--- src/rtl/mul_unit.sv ---
`default_nettype none
// ============================================================================
//  Module   : mul_unit
//  Purpose  : Multi-cycle radix-2 shift-add 32x32 multiplier (mult / multu)
//             with HI/LO result registers and mthi/mtlo write access.
//  Revision : 1.0 - initial release
// ============================================================================
module mul_unit #(
    parameter int WIDTH = 32
) (
    input  logic             clk,
    input  logic             reset,
    input  logic             start,
    input  logic [4:0]       alucontrol,
    input  logic [WIDTH-1:0] srca,
    input  logic [WIDTH-1:0] srcb,
    input  logic             hi_we,
    input  logic             lo_we,
    input  logic [WIDTH-1:0] wd,
    output logic             busy,
    output logic             done,
    output logic [WIDTH-1:0] hi,
    output logic [WIDTH-1:0] lo
);

    localparam int             CW         = $clog2(WIDTH) + 1;
    localparam logic [4:0]     c_op_mult  = 5'b10010;
    localparam logic [4:0]     c_op_multu = 5'b10011;
    localparam logic [CW-1:0]  c_last     = CW'(WIDTH - 1);

    localparam logic [1:0]     c_idle     = 2'd0;
    localparam logic [1:0]     c_run      = 2'd1;
    localparam logic [1:0]     c_fix      = 2'd2;

    logic [1:0]         r_state;
    logic [CW-1:0]      r_count;
    logic [2*WIDTH-1:0] r_acc;
    logic [2*WIDTH-1:0] r_mcand;
    logic [WIDTH-1:0]   r_mplier;
    logic               r_neg;
    logic               r_done;
    logic [WIDTH-1:0]   r_hi;
    logic [WIDTH-1:0]   r_lo;

    logic               w_is_signed;
    logic               w_go;
    logic [WIDTH-1:0]   w_mag_a;
    logic [WIDTH-1:0]   w_mag_b;

    // Decode the request and form operand magnitudes. The magnitude of the most
    // negative value wraps to itself, which read as unsigned is exactly 2^(WIDTH-1).
    always_comb begin
        w_is_signed = (alucontrol == c_op_mult);
        w_go        = start && ((alucontrol == c_op_mult) || (alucontrol == c_op_multu));
        w_mag_a     = (w_is_signed && srca[WIDTH-1]) ? (~srca + 1'b1) : srca;
        w_mag_b     = (w_is_signed && srcb[WIDTH-1]) ? (~srcb + 1'b1) : srcb;
    end

    // Sequencer: IDLE accepts requests and HI/LO writes, RUN adds one multiplier
    // bit per cycle, FIX applies the sign and commits the product.
    always_ff @(posedge clk or negedge reset) begin
        if (!reset) begin
            r_state  <= c_idle;
            r_count  <= '0;
            r_acc    <= '0;
            r_mcand  <= '0;
            r_mplier <= '0;
            r_neg    <= 1'b0;
            r_done   <= 1'b0;
            r_hi     <= '0;
            r_lo     <= '0;
        end else begin
            r_done <= 1'b0;
            case (r_state)
                c_idle: begin
                    if (hi_we) r_hi <= wd;
                    if (lo_we) r_lo <= wd;
                    if (w_go) begin
                        r_mcand  <= {{WIDTH{1'b0}}, w_mag_a};
                        r_mplier <= w_mag_b;
                        r_neg    <= w_is_signed && (srca[WIDTH-1] ^ srcb[WIDTH-1]);
                        r_acc    <= '0;
                        r_count  <= '0;
                        r_state  <= c_run;
                    end
                end
                c_run: begin
                    if (r_mplier[0]) r_acc <= r_acc + r_mcand;
                    r_mcand  <= r_mcand << 1;
                    r_mplier <= r_mplier >> 1;
                    r_count  <= r_count + CW'(1);
                    if (r_count == c_last) r_state <= c_fix;
                end
                c_fix: begin
                    {r_hi, r_lo} <= r_neg ? (~r_acc + 1'b1) : r_acc;
                    r_done       <= 1'b1;
                    r_state      <= c_idle;
                end
                default: r_state <= c_idle;
            endcase
        end
    end

    assign busy = (r_state != c_idle);
    assign done = r_done;
    assign hi   = r_hi;
    assign lo   = r_lo;

endmodule
`default_nettype wire

--- config.mk ---
export PLATFORM = asap7
export DESIGN_NAME = mul_unit
export DESIGN_NICKNAME = d
export VERILOG_FILES = /design/src/rtl/mul_unit.sv
export SDC_FILE = /design/constraint.sdc
export NUM_CORES = 1
export LEC_CHECK = 0
export ABC_AREA = 1
export BUFFER_PORTS_ARGS = -buffer_cell BUFx2_ASAP7_75t_R
export CAP_MARGIN = 0
export CORE_AREA = 1.2 1.2 26.8 27
export CORNER = BC
export CTS_CLUSTER_DIAMETER = 25
export DETAILED_ROUTE_END_ITERATION = 12
export DIE_AREA = 0 0 28 28.2
export MAX_ROUTING_LAYER = M5
export PLACE_DENSITY = 0.69
export SYNTH_ARGS = -nofsm -noshare
export SYNTH_HDL_FRONTEND = slang
export SYNTH_SLANG_ARGS = --single-unit
--- constraint.sdc ---
# times in ps, capacitances in fF
create_clock -name clk -period 720 [get_ports clk]
set_input_delay 108 -clock clk [delete_from_list [all_inputs] [get_ports clk]]
set_output_delay 108 -clock clk [all_outputs]
set_load 10 [all_outputs]
Yosys cells after proc, flatten, opt, wreduce, memory -nomap -nowiden
Index checks and enable logic that the tools add are counted.
{"block": "word_totals", "register_bits": 234, "latchBits": 0, "mem_bits_rw": 0, "rom_bits": 0, "out_inout_bits": 66, "word_cells": 63, "memories": 0}
{"block": "classes", "add_sub_neg": 5, "multipliers": 0, "div_mod_pow": 0, "magnitude_cmp": 0, "n_eq_ne": 10, "shift": 0, "muxes": 20, "n_bitwise": 4, "n_reduce_logical": 15}
{"cell": "two-way mux 64 bit", "n": 4}
{"cell": "one-hot mux 64 bit (2 select lines)", "n": 2}
{"cell": "one-hot mux 32 bit (2 select lines)", "n": 3}
{"cell": "two-way mux 32 bit", "n": 5}
{"cell": "adder 32 x 1 -> 32 bit (second input constant)", "n": 2}
{"cell": "adder 64 x 1 -> 64 bit (second input constant)", "n": 1}
{"cell": "adder 64 bit", "n": 1}
{"cell": "inverter 32 bit", "n": 2}
{"cell": "inverter 64 bit", "n": 1}
{"cell": "one-hot mux 6 bit (2 select lines)", "n": 1}
{"cell": "equality test 5 bit (second input constant)", "n": 2}
{"cell": "inequality test 2 bit (second input constant)", "n": 5}
{"cell": "AND reduction 2 bit", "n": 5}
{"cell": "adder 6 x 1 -> 6 bit (second input constant)", "n": 1}
{"cell": "equality test 6 x 5 -> 1 bit (second input constant)", "n": 1}
{"cell": "two-way mux 6 bit", "n": 1}
{"cell": "nonzero test 2 bit", "n": 3}
{"cell": "logical AND 1 bit", "n": 4}
{"cell": "two-way mux 2 bit", "n": 2}
{"cell": "one-hot mux 2 bit (2 select lines)", "n": 1}
{"cell": "AND reduction 3 bit", "n": 1}
{"cell": "equality test 2 x 1 -> 1 bit (second input constant)", "n": 1}
{"cell": "equality test 2 bit (second input constant)", "n": 1}
{"cell": "logical NOT 2 bit", "n": 1}
{"cell": "3 further kinds", "n": 3}

Longest topological paths before layout
Gate-level depths: netlist (run 1).
{"block": "depth", "depth_word": 5, "ltp_mapped": 15, "ltp_nobuf": 14}

Least setup slack after synthesis (run 1)
No wires, ideal clock.
{"block": "synth_path", "kind": "input to register", "start": "in alucontrol[2]", "end": "reg r_mcand[21]", "setup_time_ps": 15.0, "t_arrival_ps": 276.2, "slack_ps": 428.8, "cell_stages": 9, "n_path_buf": 1, "path_cell_list": "NOR2x1 AND4x2 NAND2x2 INVx1 BUFx2 OA21x2 XOR2x2 OAI21x1 NAND2x1"}
{"block": "synth_between", "elab_chain_cells": 5, "elab_cells_between_ends": 10, "cone_classes": "eq/ne (3); mux (3); reduce/logical (4)"}
{"item": "from (decl)", "line_no": "14", "source": "input logic [4:0] alucontrol,"}
{"item": "equality test 5 bit, on equally long branches", "line_no": "53, 54"}
{"item": "logical AND 1 bit / logical OR 1 bit (equally long branches)", "line_no": "55, 54"}
{"item": "two-way mux 32 bit / logical AND 1 bit (equally long branches)", "line_no": "55, 54"}
{"item": "two-way mux 64 bit / inequality test 2 bit (equally long branches)"}
{"item": "one-hot mux 64 bit (2 select lines) / AND reduction 2 bit (equally long branches)"}
{"item": "to (signal assigned)", "line_no": "79", "source": "r_mcand <= {{WIDTH{1'b0}}, w_mag_a};"}
{"item": "to (signal assigned)", "line_no": "89", "source": "r_mcand <= r_mcand << 1;"}
{"item": "to (decl)", "line_no": "38", "source": "logic [2*WIDTH-1:0] r_mcand;"}
Several ways; a longest one is shown, not always the timed one. The select of a mux whose other input is x is not followed.
A chain may end at the register's enable or synchronous reset.

Worst setup path in the final report (run 1)
{"block": "layout_path", "start": "reg r_state[0]", "end": "reg r_acc[1]"}
{"block": "layout_between", "elab_chain_cells": 3, "elab_cells_between_ends": 7, "cone_classes": "eq/ne (3); mux (1); reduce/logical (3)"}
{"item": "from (decl)", "line_no": "35", "source": "logic [1:0] r_state;"}
{"item": "from (signal assigned)", "line_no": "63", "source": "r_state <= c_idle;"}
{"item": "from (signal assigned)", "line_no": "84", "source": "r_state <= c_run;"}
{"item": "from (signal assigned)", "line_no": "92", "source": "if (r_count == c_last) r_state <= c_fix;"}
{"item": "equality test 2 x 1 -> 1 bit / logical NOT 2 bit (equally long branches)", "line_no": "74", "source": "case (r_state)"}
{"item": "inequality test 2 bit (no source line) / nonzero test 2 bit (equally long branches)"}
{"item": "AND reduction 3 bit (no source line)"}
{"item": "to (signal assigned)", "line_no": "88", "source": "if (r_mplier[0]) r_acc <= r_acc + r_mcand;"}
{"item": "to (decl)", "line_no": "37", "source": "logic [2*WIDTH-1:0] r_acc;"}
Several ways; a longest one is shown, not always the timed one.

==> impl_metrics.csv, run 1 <==
group,metric,value,unit
clock_tree,cts_sinks,234,
power,seqPwrFrac,25.7,%
sta,setup_viol,0,
global_route,grt_busiest_layer,"M2",
sta,skew,6.25,ps
worst_setup_path,crit_chain,"INVx1 > AND3x1 > BUFx3 > NOR2x1 > INVx1 > AND3x1 > AO21x1",
power,internal_power,1740,uW
flow_run,maxCapViolCount,0,
yosys,synth_cells,2678,
power,ir_drop,3.29,mV
clock_tree,postCtsSetupBuffers,0,
worst_setup_path,worstSetupPathType,"flip-flop to flip-flop",
clock_tree,cts_tree,"done",
power,pwr-share-comb,63.4,%
worst_setup_path,cp.arrival,549,ps
power,switchingPower,1740,uW
worst_setup_path,max_stage_delay,86,ps
global_route,track_usage,15.9,%
die,die_w,28,um
drt,ant_nets,0,
die,rows,95,
global_route,use_m3,25.8,%
die,die_area,790,um^2
sta,rsz0062_at_grt,"no",
run_status,status,"completed",
clock_tree,cts_buffers,15,
worst_setup_path,crit_fanout,46,
clock_tree,ctsResizeCount,0,
yosys,async_flop_share,100,%
global_route,grt_max_degree,85,
clock_tree,cts_max_level,1,
global_route,grt_pass1_wl,12.3,mm
global_route,use_m2,29.0,%
sta,finalMaxSlewViolations,0,
sta,relSlewSlack,6.00,%
worst_setup_path,cp-end-kind,"flip-flop",
sta,fmax,2.01,GHz
yosys,synth_top_cell_by_area,"DFFASRHQNx1",
yosys,synth.area.top_cells,"DFFASRHQNx1, OAI21x1, NAND2x1",
placement,io_buffers,171,
layout,antenna_cells,0,
die,core-area,655,um^2
clock_tree,clkTransAtPathRegs,13,ps
yosys,netlist_top_cells_count,"INVx1, NAND2x1, OAI21x1",
global_route,grt_pass1_vias,21800,
placement,dp.cells,3219,
yosys,ys.flop_type,"DFFASRHQNx1",
clock_tree,insertion_delay,66,ps
clock_tree,clk_path_buf_depth,3,
sta,min_period_over_period,69.2,%
drt,drtIter0Drc,559,
layout,area_growth,8.35,%
global_route,grt_util_m4,2.40,%
drt,via_per_inst,7.45,
drt,routedWlPerCell,2.53,um
drt,first_pass_iters,4,
placement,pre_cts_ws,237,ps
drt,route.detailed.drc,0,
power,p_clk_share,10.9,%
sta,period_minus_slack,498,ps
worst_setup_path,required,771,ps
placement,globalplace.congestion,0.686,
layout,nNetsFinal,3105,
power,p_leak,0.191,uW
yosys,synth-seq-cells,234,
die,start_util,49.3,%
sta,setup_ws,222,ps
clock_tree,cts_root_buf,"BUFx8",
layout,ff_latch_area,88.7,um^2
sta,tightestPinTransition,301,ps
worst_setup_path,slowest_stage,"INVx1",
global_route,overflow,0,
die,pin_count,172,
yosys,synth.distinct_cells,45,
die,die_y,28.2,um
sta,hold_viol,0,
drt,totalWireLength,8.22,mm
placement,dp_hpwl,6.79,mm
yosys,yosysMostFrequentCell,"INVx1",
power,power_density,9950,mW/mm^2
worst_setup_path,cp-start-kind,"flip-flop",
yosys,yosysWarnings,1,
yosys,ys_seq_area_share,27.5,%
layout,nFillCells,3458,
layout,multiInputGateArea,205,um^2
layout,postLayoutCoreUtil,53.4,%
layout,fin_cells,3244,
drt,vias,24200,
yosys,post_synth.cell_area_avg,0.121,um^2
hold_path,min_path_type,"flip-flop to flip-flop",
power,p_sw_share,50.1,%
layout,layout-drive-gt1-share,22.0,%
clock_tree,holdBufCountCts,0,
yosys,yosys.area.top_type_share,27.5,%
sta,setup_tns,0,ps
yosys,netlist_area,323,um^2
==> state kept, by name, indices dropped and copies added, names as in the netlist <==
signal	flops
r_acc	64
r_mcand	64
hi	32
lo	32
r_mplier	32
r_count	6
r_state	2
done	1
r_neg	1
==> final cells by class <==
type	count	area share [%]
clock buffers	17	1.35
clock inverters	8	0.192
inverters	443	5.63
multi-input cells	1889	58.7
flip-flops and latches	234	25.4
well taps	238	1.98
tie cells	234	2.93
repair buffers	181	3.86
==> worst paths after layout <==
check,cells past startpoint,from,slack [ps],endpoint
setup / recovery,7,r_state[0],222,r_acc[1]
hold / removal,1,r_mplier[13],38,r_mplier[13]
setup reg to reg,7,r_state[0],222,r_acc[1]
hold reg to reg,1,r_mplier[13],38,r_mplier[13]
max in group asynchronous,2,reset,485,r_mcand[26]
min in group asynchronous,1,reset,45,lo[2]
==> placed cells by master, fill, tap and decap left out, types with 18 or more instances in the layout <==
master / synthesis / routed
AO21x1: 200 / 200
AOI21x1: 170 / 170
INVx1: 423 / 420
DFFASRHQNx1: 234 / 234
MAJx2: 25 / 25
XNOR2x2: 35 / 35
AND3x1: 59 / 59
OA21x2: 38 / 38
OAI21x1: 277 / 277
AND2x2: 122 / 122
NOR2x1: 263 / 259
AO221x1: 22 / 22
OAI22x1: 18 / 18
AO22x1: 22 / 22
NOR3x1: 18 / 18
XOR2x2: 155 / 155
INVx2: 20 / 23
BUFx2: 83 / 170
NAND2x1: 312 / 312
AO32x1: 35 / 35
TIEHIx1: 1 / 234
==> cells by family after synthesis <==
family,count (synthesis),share of synthesized area (%)
simple gates,875,25.5
compound gates,791,27.2
buf+inv,554,8.99
flops,234,27.5
xor+xnor,197,9.82
fa+ha+maj,26,1.08
other cells,1,0.0135
==> power by group through the flow <==
stage / registers, uW / logic [uW] / clock network [uW]
global route: 907 / 2280 / 394
finish: 896 / 2210 / 379
global placement: 897 / 2170 / 0
floorplan: 805 / 2010 / 0
detailed placement: 901 / 2190 / 0
CTS: 891 / 2190 / 380
==> per-stage QoR <==
stage	area, um^2	hold WS [ps]	power [uW]
6_report	350	38.0	3480
5_1_grt	350	39.4	3580
4_1_cts	350	38.2	3460
3_5_place_dp	344	38.0	3090
3_3_place_gp	344	37.8	3070
2_1_floorplan	333	36.8	2820
==> worst max-delay path: cells and delay by family (launching register included) <==
kind	cells	cell delay, ps
buf+inv	3	215
flops	1	68
compound gates	1	12
simple gates	3	154
==> metal layers <==
| metal | wire (um) | up-vias |
|---|---|---|
| M1 | - | 9031 |
| M2 | 3120 | 13600 |
| M3 | 4110 | 1415 |
| M4 | 786 | 129 |
| M5 | 206 | 0 |
| M6 | 0 | 0 |
| M7 | 0 | - |
Note: power is estimated with default switching activity, not from simulation.
==> inputs of run 2 (changes only) <==
- ABC_AREA: 1 -> 0
- CORE_AREA: 1.2 1.2 26.8 27 -> 1.2 1.2 26.6 26.8
- DIE_AREA: 0 0 28 28.2 -> 0 0 27.8 28
- PLACE_DENSITY: 0.69 -> 0.72
- clock period: 720 -> 420 ps (I/O delays scaled with it)
==> run 2 against run 1 <==
Combinational power increased by 88%. Area after synthesis fell by 0.99%. Power up 91%. Synthesized cell count fell by 9.7%. Final cell count fell by 10%. Sequential share of layout area grew 0.42 points. Count of clock-buffer cells in the layout rose by 3. Sequential power rose by 100%. Clock power grew 77%. Critical endpoint is now r_acc[54].
==> impl_metrics.csv, run 2 <==
group,metric,value,unit
power,p_leak,0.201,uW
yosys,synth.area.top_cells,"DFFASRHQNx1, XNOR2x2, AO21x1",
yosys,async_flop_share,100,%
sta,setup_viol,0,
sta,finalMaxSlewViolations,0,
worst_setup_path,cp-end-kind,"flip-flop",
global_route,grt_pass1_vias,21200,
yosys,yosysMostFrequentCell,"DFFASRHQNx1",
global_route,track_usage,15.0,%
layout,reg_top3,"r_acc (64), r_mcand (64)",
layout,area_growth,7.65,%
drt,vias,24500,
yosys,ys.flop_type,"DFFASRHQNx1",
sta,setup_tns,0,ps
yosys,yosysWarnings,1,
placement,globalplace.congestion,0.678,
power,p_clk_share,10.1,%
drt,via_per_inst,8.41,
yosys,synth.distinct_cells,44,
clock_tree,holdBufCountCts,0,
global_route,use_m2,29.6,%
clock_tree,cts_root_buf,"BUFx8",
yosys,yosys.area.top_type_share,27.7,%
drt,routedWlPerCell,2.66,um
die,die_y,28,um
die,rows,94,
die,die_area,778,um^2
sta,skew,8.00,ps
worst_setup_path,rr_startpoint,"r_acc[0]",
clock_tree,clk_path_buf_depth,3,
clock_tree,cts_sinks,234,
yosys,synth_top_cell_by_area,"DFFASRHQNx1",
global_route,overflow,0,
sta,hold_viol,0,
worst_setup_path,crit_start,"r_acc[0]",
clock_tree,cts_buffers,15,
global_route,use_m3,22.7,%
die,die_w,27.8,um
clock_tree,cts_max_level,1,
sta,period_minus_slack,358,ps
clock_tree,cts_tree,"done",
yosys,ys_seq_area_share,27.7,%
layout,postLayoutCoreUtil,53.5,%
power,power_density,19300,mW/mm^2
global_route,grt_pass1_wl,11.7,mm
worst_setup_path,cp-start-kind,"flip-flop",
yosys,netlist_top_cells_count,"DFFASRHQNx1, BUFx2, AO21x1",
worst_setup_path,cp.arrival,409,ps
run_status,status,"completed",
clock_tree,ctsResizeCount,0,
layout,antenna_cells,0,
sta,rsz0062_at_grt,"no",
global_route,grt_busiest_layer,"M2",
clock_tree,insertion_delay,69,ps
sta,tightestPinTransition,214,ps
power,pwr-share-comb,62.5,%
die,start_util,49.7,%
placement,io_buffers,171,
drt,totalWireLength,7.75,mm
die,core-area,643,um^2
yosys,netlist_area,320,um^2
power,switchingPower,3190,uW
drt,drtIter0Drc,744,
yosys,synth_cells,2417,
placement,dp_hpwl,6.07,mm
yosys,post_synth.cell_area_avg,0.132,um^2
global_route,grt_max_degree,115,
clock_tree,clkTransAtPathRegs,14,ps
die,pin_count,172,
hold_path,min_path_type,"input pin to asynchronous set/reset pin",
power,internal_power,3450,uW
worst_setup_path,required,471,ps
power,p_sw_share,48.1,%
drt,first_pass_iters,4,
worst_setup_path,worstSetupPathType,"flip-flop to flip-flop",
worst_setup_path,crit_fanout,9,
yosys,synth-seq-cells,234,
drt,route.detailed.drc,0,
layout,final_cell_mix,"DFFASRHQNx1, TIEHIx1, AO21x1, BUFx2, XNOR2x2",
layout,nNetsFinal,2781,
power,ir_drop,7.34,mV
sta,min_period_over_period,85.3,%
power,seqPwrFrac,27.4,%
sta,fmax,2.79,GHz
flow_run,maxCapViolCount,0,
clock_tree,postCtsSetupBuffers,0,
drt,ant_nets,0,
layout,layout-drive-gt1-share,38.4,%
sta,relSlewSlack,33.3,%
global_route,grt_util_m4,1.96,%
-- run 2: final cells by class --
class                   count  area, um^2
inverters                 157        6.88
fillers                  3317         299
clock inverters             6       0.598
tie cells                 234        10.2
clock buffers              20        5.10
repair buffers            227        17.7
multi-input cells        1805         208
well taps                 236        6.88
flip-flops and latches    234        88.7
-- run 2: final timing paths --
kind                       slack (ps)      endpoint  cells past startpoint
setup / recovery                   62     r_acc[54]                     11
hold / removal                      9        hi[25]                      2
setup reg to reg                   62     r_acc[54]                     11
hold reg to reg                    38  r_mplier[10]                      1
max in group asynchronous         270    r_mcand[0]                      3
min in group clk                   10  r_mplier[29]                      3
-- run 2: kinds of logic after synthesis --
logic type / Yosys count / synth area share [%]
fa+ha+maj: 27 / 1.13
other cells: 1 / 0.0137
xor+xnor: 261 / 13.1
simple gates: 662 / 19.5
compound gates: 855 / 31.3
buf+inv: 377 / 7.20
flops: 234 / 27.7
-- run 2: power groups by stage --
stage	Sequential [uW]	Combinational [uW]	Clock [uW]
4_1_cts	1810	4130	674
3_5_place_dp	1830	4120	0
3_3_place_gp	1820	4090	0
6_report	1820	4150	671
2_1_floorplan	1420	4020	0
5_1_grt	1850	4300	700
-- run 2: through the flow --
step                std cells  instance area [um^2]  power (uW)  hold slack [ps]  setup WS (ps)
global placement         2892                   338        5900             37.4           61.8
detailed placement       2892                   338        5950             37.7           59.7
global route             2919                   344        6840             10.1           50.6
floorplan                2650                   330        5440             36.3           90.2
finish                   2919                   344        6640             8.61           61.7
CTS                      2918                   344        6610             5.33           63.0
-- run 2: critical path, stage by stage (launching register included) --
cell         delay [ps]
DFFASRHQNx1          68
NOR2x1               22
FAx1                 29
MAJx2                23
MAJx2                22
OAI21x1              14
AOI211x1             25
AOI211x1             38
NOR2x1               28
OA21x2               22
XOR2x2               24
AO211x2              21
-- run 2: layer usage --
| layer | share of wire [%] | routed length, um | up-vias |
|---|---|---|---|
| M1 | - | - | 8918 |
| M2 | 38 | 2960 | 13800 |
| M3 | 48 | 3710 | 1665 |
| M4 | 12 | 929 | 106 |
| M5 | 1.9 | 151 | 0 |
| M6 | 0 | 0 | 0 |
| M7 | 0 | 0 | - |
==> inputs of run 3 (changes only) <==
- CORE_AREA: 1.2 1.2 26.6 26.8 -> 1.2 1.2 25.2 25.4
- DIE_AREA: 0 0 27.8 28 -> 0 0 26.4 26.6
- GPL_TIMING_DRIVEN: default -> 0
- PLACE_DENSITY: 0.72 -> 0.79
- RECOVER_POWER: default -> 25
==> run 3 against run 2 <==
Worst hold slack lost 5.2 ps. Power grew 3.5%. Non-clock buffer count grew 166. Wire length grew 9.8%. Via count grew 6.3%. Final cell count grew 3.7%. Clock skew grew 0.48 ps. Count of clock-buffer cells in the layout shrank 2. Die area shrank 9.8%. Critical path depth is the same. Utilization grew 8.0 points. Critical endpoint unchanged. Largest cell class unchanged.
==> impl_metrics.csv, run 3 (synthesis gave the netlist of run 2 again) <==
group,metric,value,unit
run_status,status,"completed",
power,p_clk_share,9.9,%
worst_setup_path,rr_startpoint,"r_acc[1]",
power,power_density,19400,mW/mm^2
power,ir_drop,5.74,mV
layout,fin_area,354,um^2
sta,fmax,2.76,GHz
global_route,grt_pass1_vias,22800,
power,switchingPower,3330,uW
drt,first_pass_iters,4,
placement,dp_hpwl,6.87,mm
power,pwr-share-comb,69.1,%
drt,ant_nets,0,
layout,layout-drive-gt1-share,41.8,%
power,power,6870,uW
die,rows,89,
worst_setup_path,max_stage_delay,63,ps
power,seqPwrFrac,21.0,%
clock_tree,cts_root_buf,"BUFx8",
power,p_sw_share,48.5,%
power,internal_power,3540,uW
sta,period_minus_slack,363,ps
clock_tree,cts_buffers,15,
clock_tree,cts_max_level,1,
worst_setup_path,crit_fanout,7,
placement,place_area,348,um^2
die,pin_count,172,
drt,totalWireLength,8.51,mm
clock_tree,insertion_delay,69,ps
clock_tree,cts_sinks,234,
layout,antenna_cells,0,
drt,drtIter0Drc,709,
sta,tightestPinTransition,305,ps
die,die_y,26.6,um
worst_setup_path,ff2ff_setup_slack,57,ps
placement,globalplace.congestion,0.745,
worst_setup_path,slowest_stage,"DFFASRHQNx1",
sta,skew,8.48,ps
global_route,grt_util_m4,3.31,%
worst_setup_path,worst-path-buf-inv,1,
global_route,use_m3,29.2,%
power,p_leak,0.212,uW
flow_run,maxCapViolCount,0,
worst_setup_path,r2r_cells,11,
placement,pre_cts_ws,57.2,ps
clock_tree,postCtsSetupBuffers,0,
die,start_util,55.6,%
worst_setup_path,crit_chain,"INVx1 > FAx1 > MAJx2 > MAJx2 > OAI21x1 > AOI211x1 > AOI211x1 > NOR2x1 > OA21x2 > XOR2x2 > AO211x2",
sta,finalMaxSlewViolations,0,
layout,nFillCells,2965,
placement,io_buffers,169,
worst_setup_path,cp-start-kind,"flip-flop",
clock_tree,cts_tree,"done",
global_route,use_m2,33.2,%
drt,vias,26100,
die,core-area,575,um^2
layout,nNetsFinal,2947,
sta,min_period_over_period,86.4,%
layout,final_common_cell,"BUFx2",
clock_tree,clk_path_buf_depth,3,
worst_setup_path,cp.depth,11,
worst_setup_path,worstSetupPathType,"flip-flop to flip-flop",
drt,route.detailed.drc,0,
sta,setup_ws,57.1,ps
worst_setup_path,critPathTopFamily,"compound AO/OA/AOI/OAI gates",
hold_path,min_path_type,"input pin to asynchronous set/reset pin",
global_route,overflow,0,
worst_setup_path,cp-end-kind,"flip-flop",
drt,routedWlPerCell,2.81,um
global_route,grt_busiest_layer,"M2",
layout,area_growth,10.7,%
layout,reg_top3,"r_acc (64), r_mcand (64)",
worst_setup_path,cp.arrival,412,ps
sta,setup_viol,0,
sta,hold_viol,0,
layout,final_cell_mix,"BUFx2, DFFASRHQNx1, TIEHIx1, AO21x1, XNOR2x2",
sta,setup_tns,0,ps
worst_setup_path,required,469,ps
sta,relSlewSlack,4.79,%
drt,via_per_inst,8.62,
die,die_w,26.4,um
sta,rsz0062_at_grt,"no",
global_route,grt_pass1_wl,12.7,mm
die,die_area,702,um^2
clock_tree,clkTransAtPathRegs,20,ps
global_route,track_usage,18.4,%
global_route,grt_max_degree,90,
worst_setup_path,timing.rr.end,"r_acc[54]",
## run 3: cell count changes in the layout (fill, tap and decap cells not counted), moves of 2 or more
cell / before / now
BUFx2: 173 / 387
BUFx3: 49 / 3
BUFx6f: 6 / 0
INVx5: 2 / 4
## run 3: cell type report
cell class | count | area (um^2) | area share (%)
plain buffers | 220 | 16.2 | 4.56
clock buffers | 18 | 4.96 | 1.40
clock inverters | 7 | 1.05 | 0.297
inverters | 157 | 6.87 | 1.94
multi-input cells | 1805 | 208 | 58.7
flip-flops and latches | 234 | 88.7 | 25.1
well taps | 178 | 5.19 | 1.47
tie cells | 234 | 10.2 | 2.89
repair buffers | 173 | 12.9 | 3.63
## run 3: metal layers
layer  vias to the layer above  wire, um
M1                        9251         -
M2                       14400      2920
M3                        2244      4170
M4                         194      1160
M5                           0       263
M6                           0         0
M7                           -         0
## run 3: stage by stage
step,util (%),std cells,hold slack [ps]
final,61.6,3026,3.41
after CTS,61.7,3026,0.439
after detailed placement,60.6,3000,38.3
after global routing,61.6,3026,1.10
after global placement,60.4,2997,37.5
after floorplan,-,2650,36.3
## run 3: what timing repair did
| action | CTS | global route |
|---|---|---|
| hold buffers | 1 | 0 |
| hold endpoints to repair | 5 | 0 |
| resized for setup | 0 | 0 |
## run 3: worst max-delay path by stage
stage               slack, ps      from            to
finish                     57  r_acc[1]     r_acc[54]
global route               48  r_acc[1]     r_acc[54]
CTS                        62  r_acc[1]     r_acc[54]
detailed placement         57   srcb[0]  r_mplier[28]
global placement           33     reset   r_mplier[7]
floorplan                  90   srca[3]   r_mcand[28]
## run 3: power by group through the flow
stage	Combinational, uW	Sequential, uW	Clock, uW
after detailed placement	4680	1460	0
after floorplan	4020	1420	0
after global routing	4880	1460	707
final	4750	1450	682
after global placement	4630	1460	0
after CTS	4700	1440	685
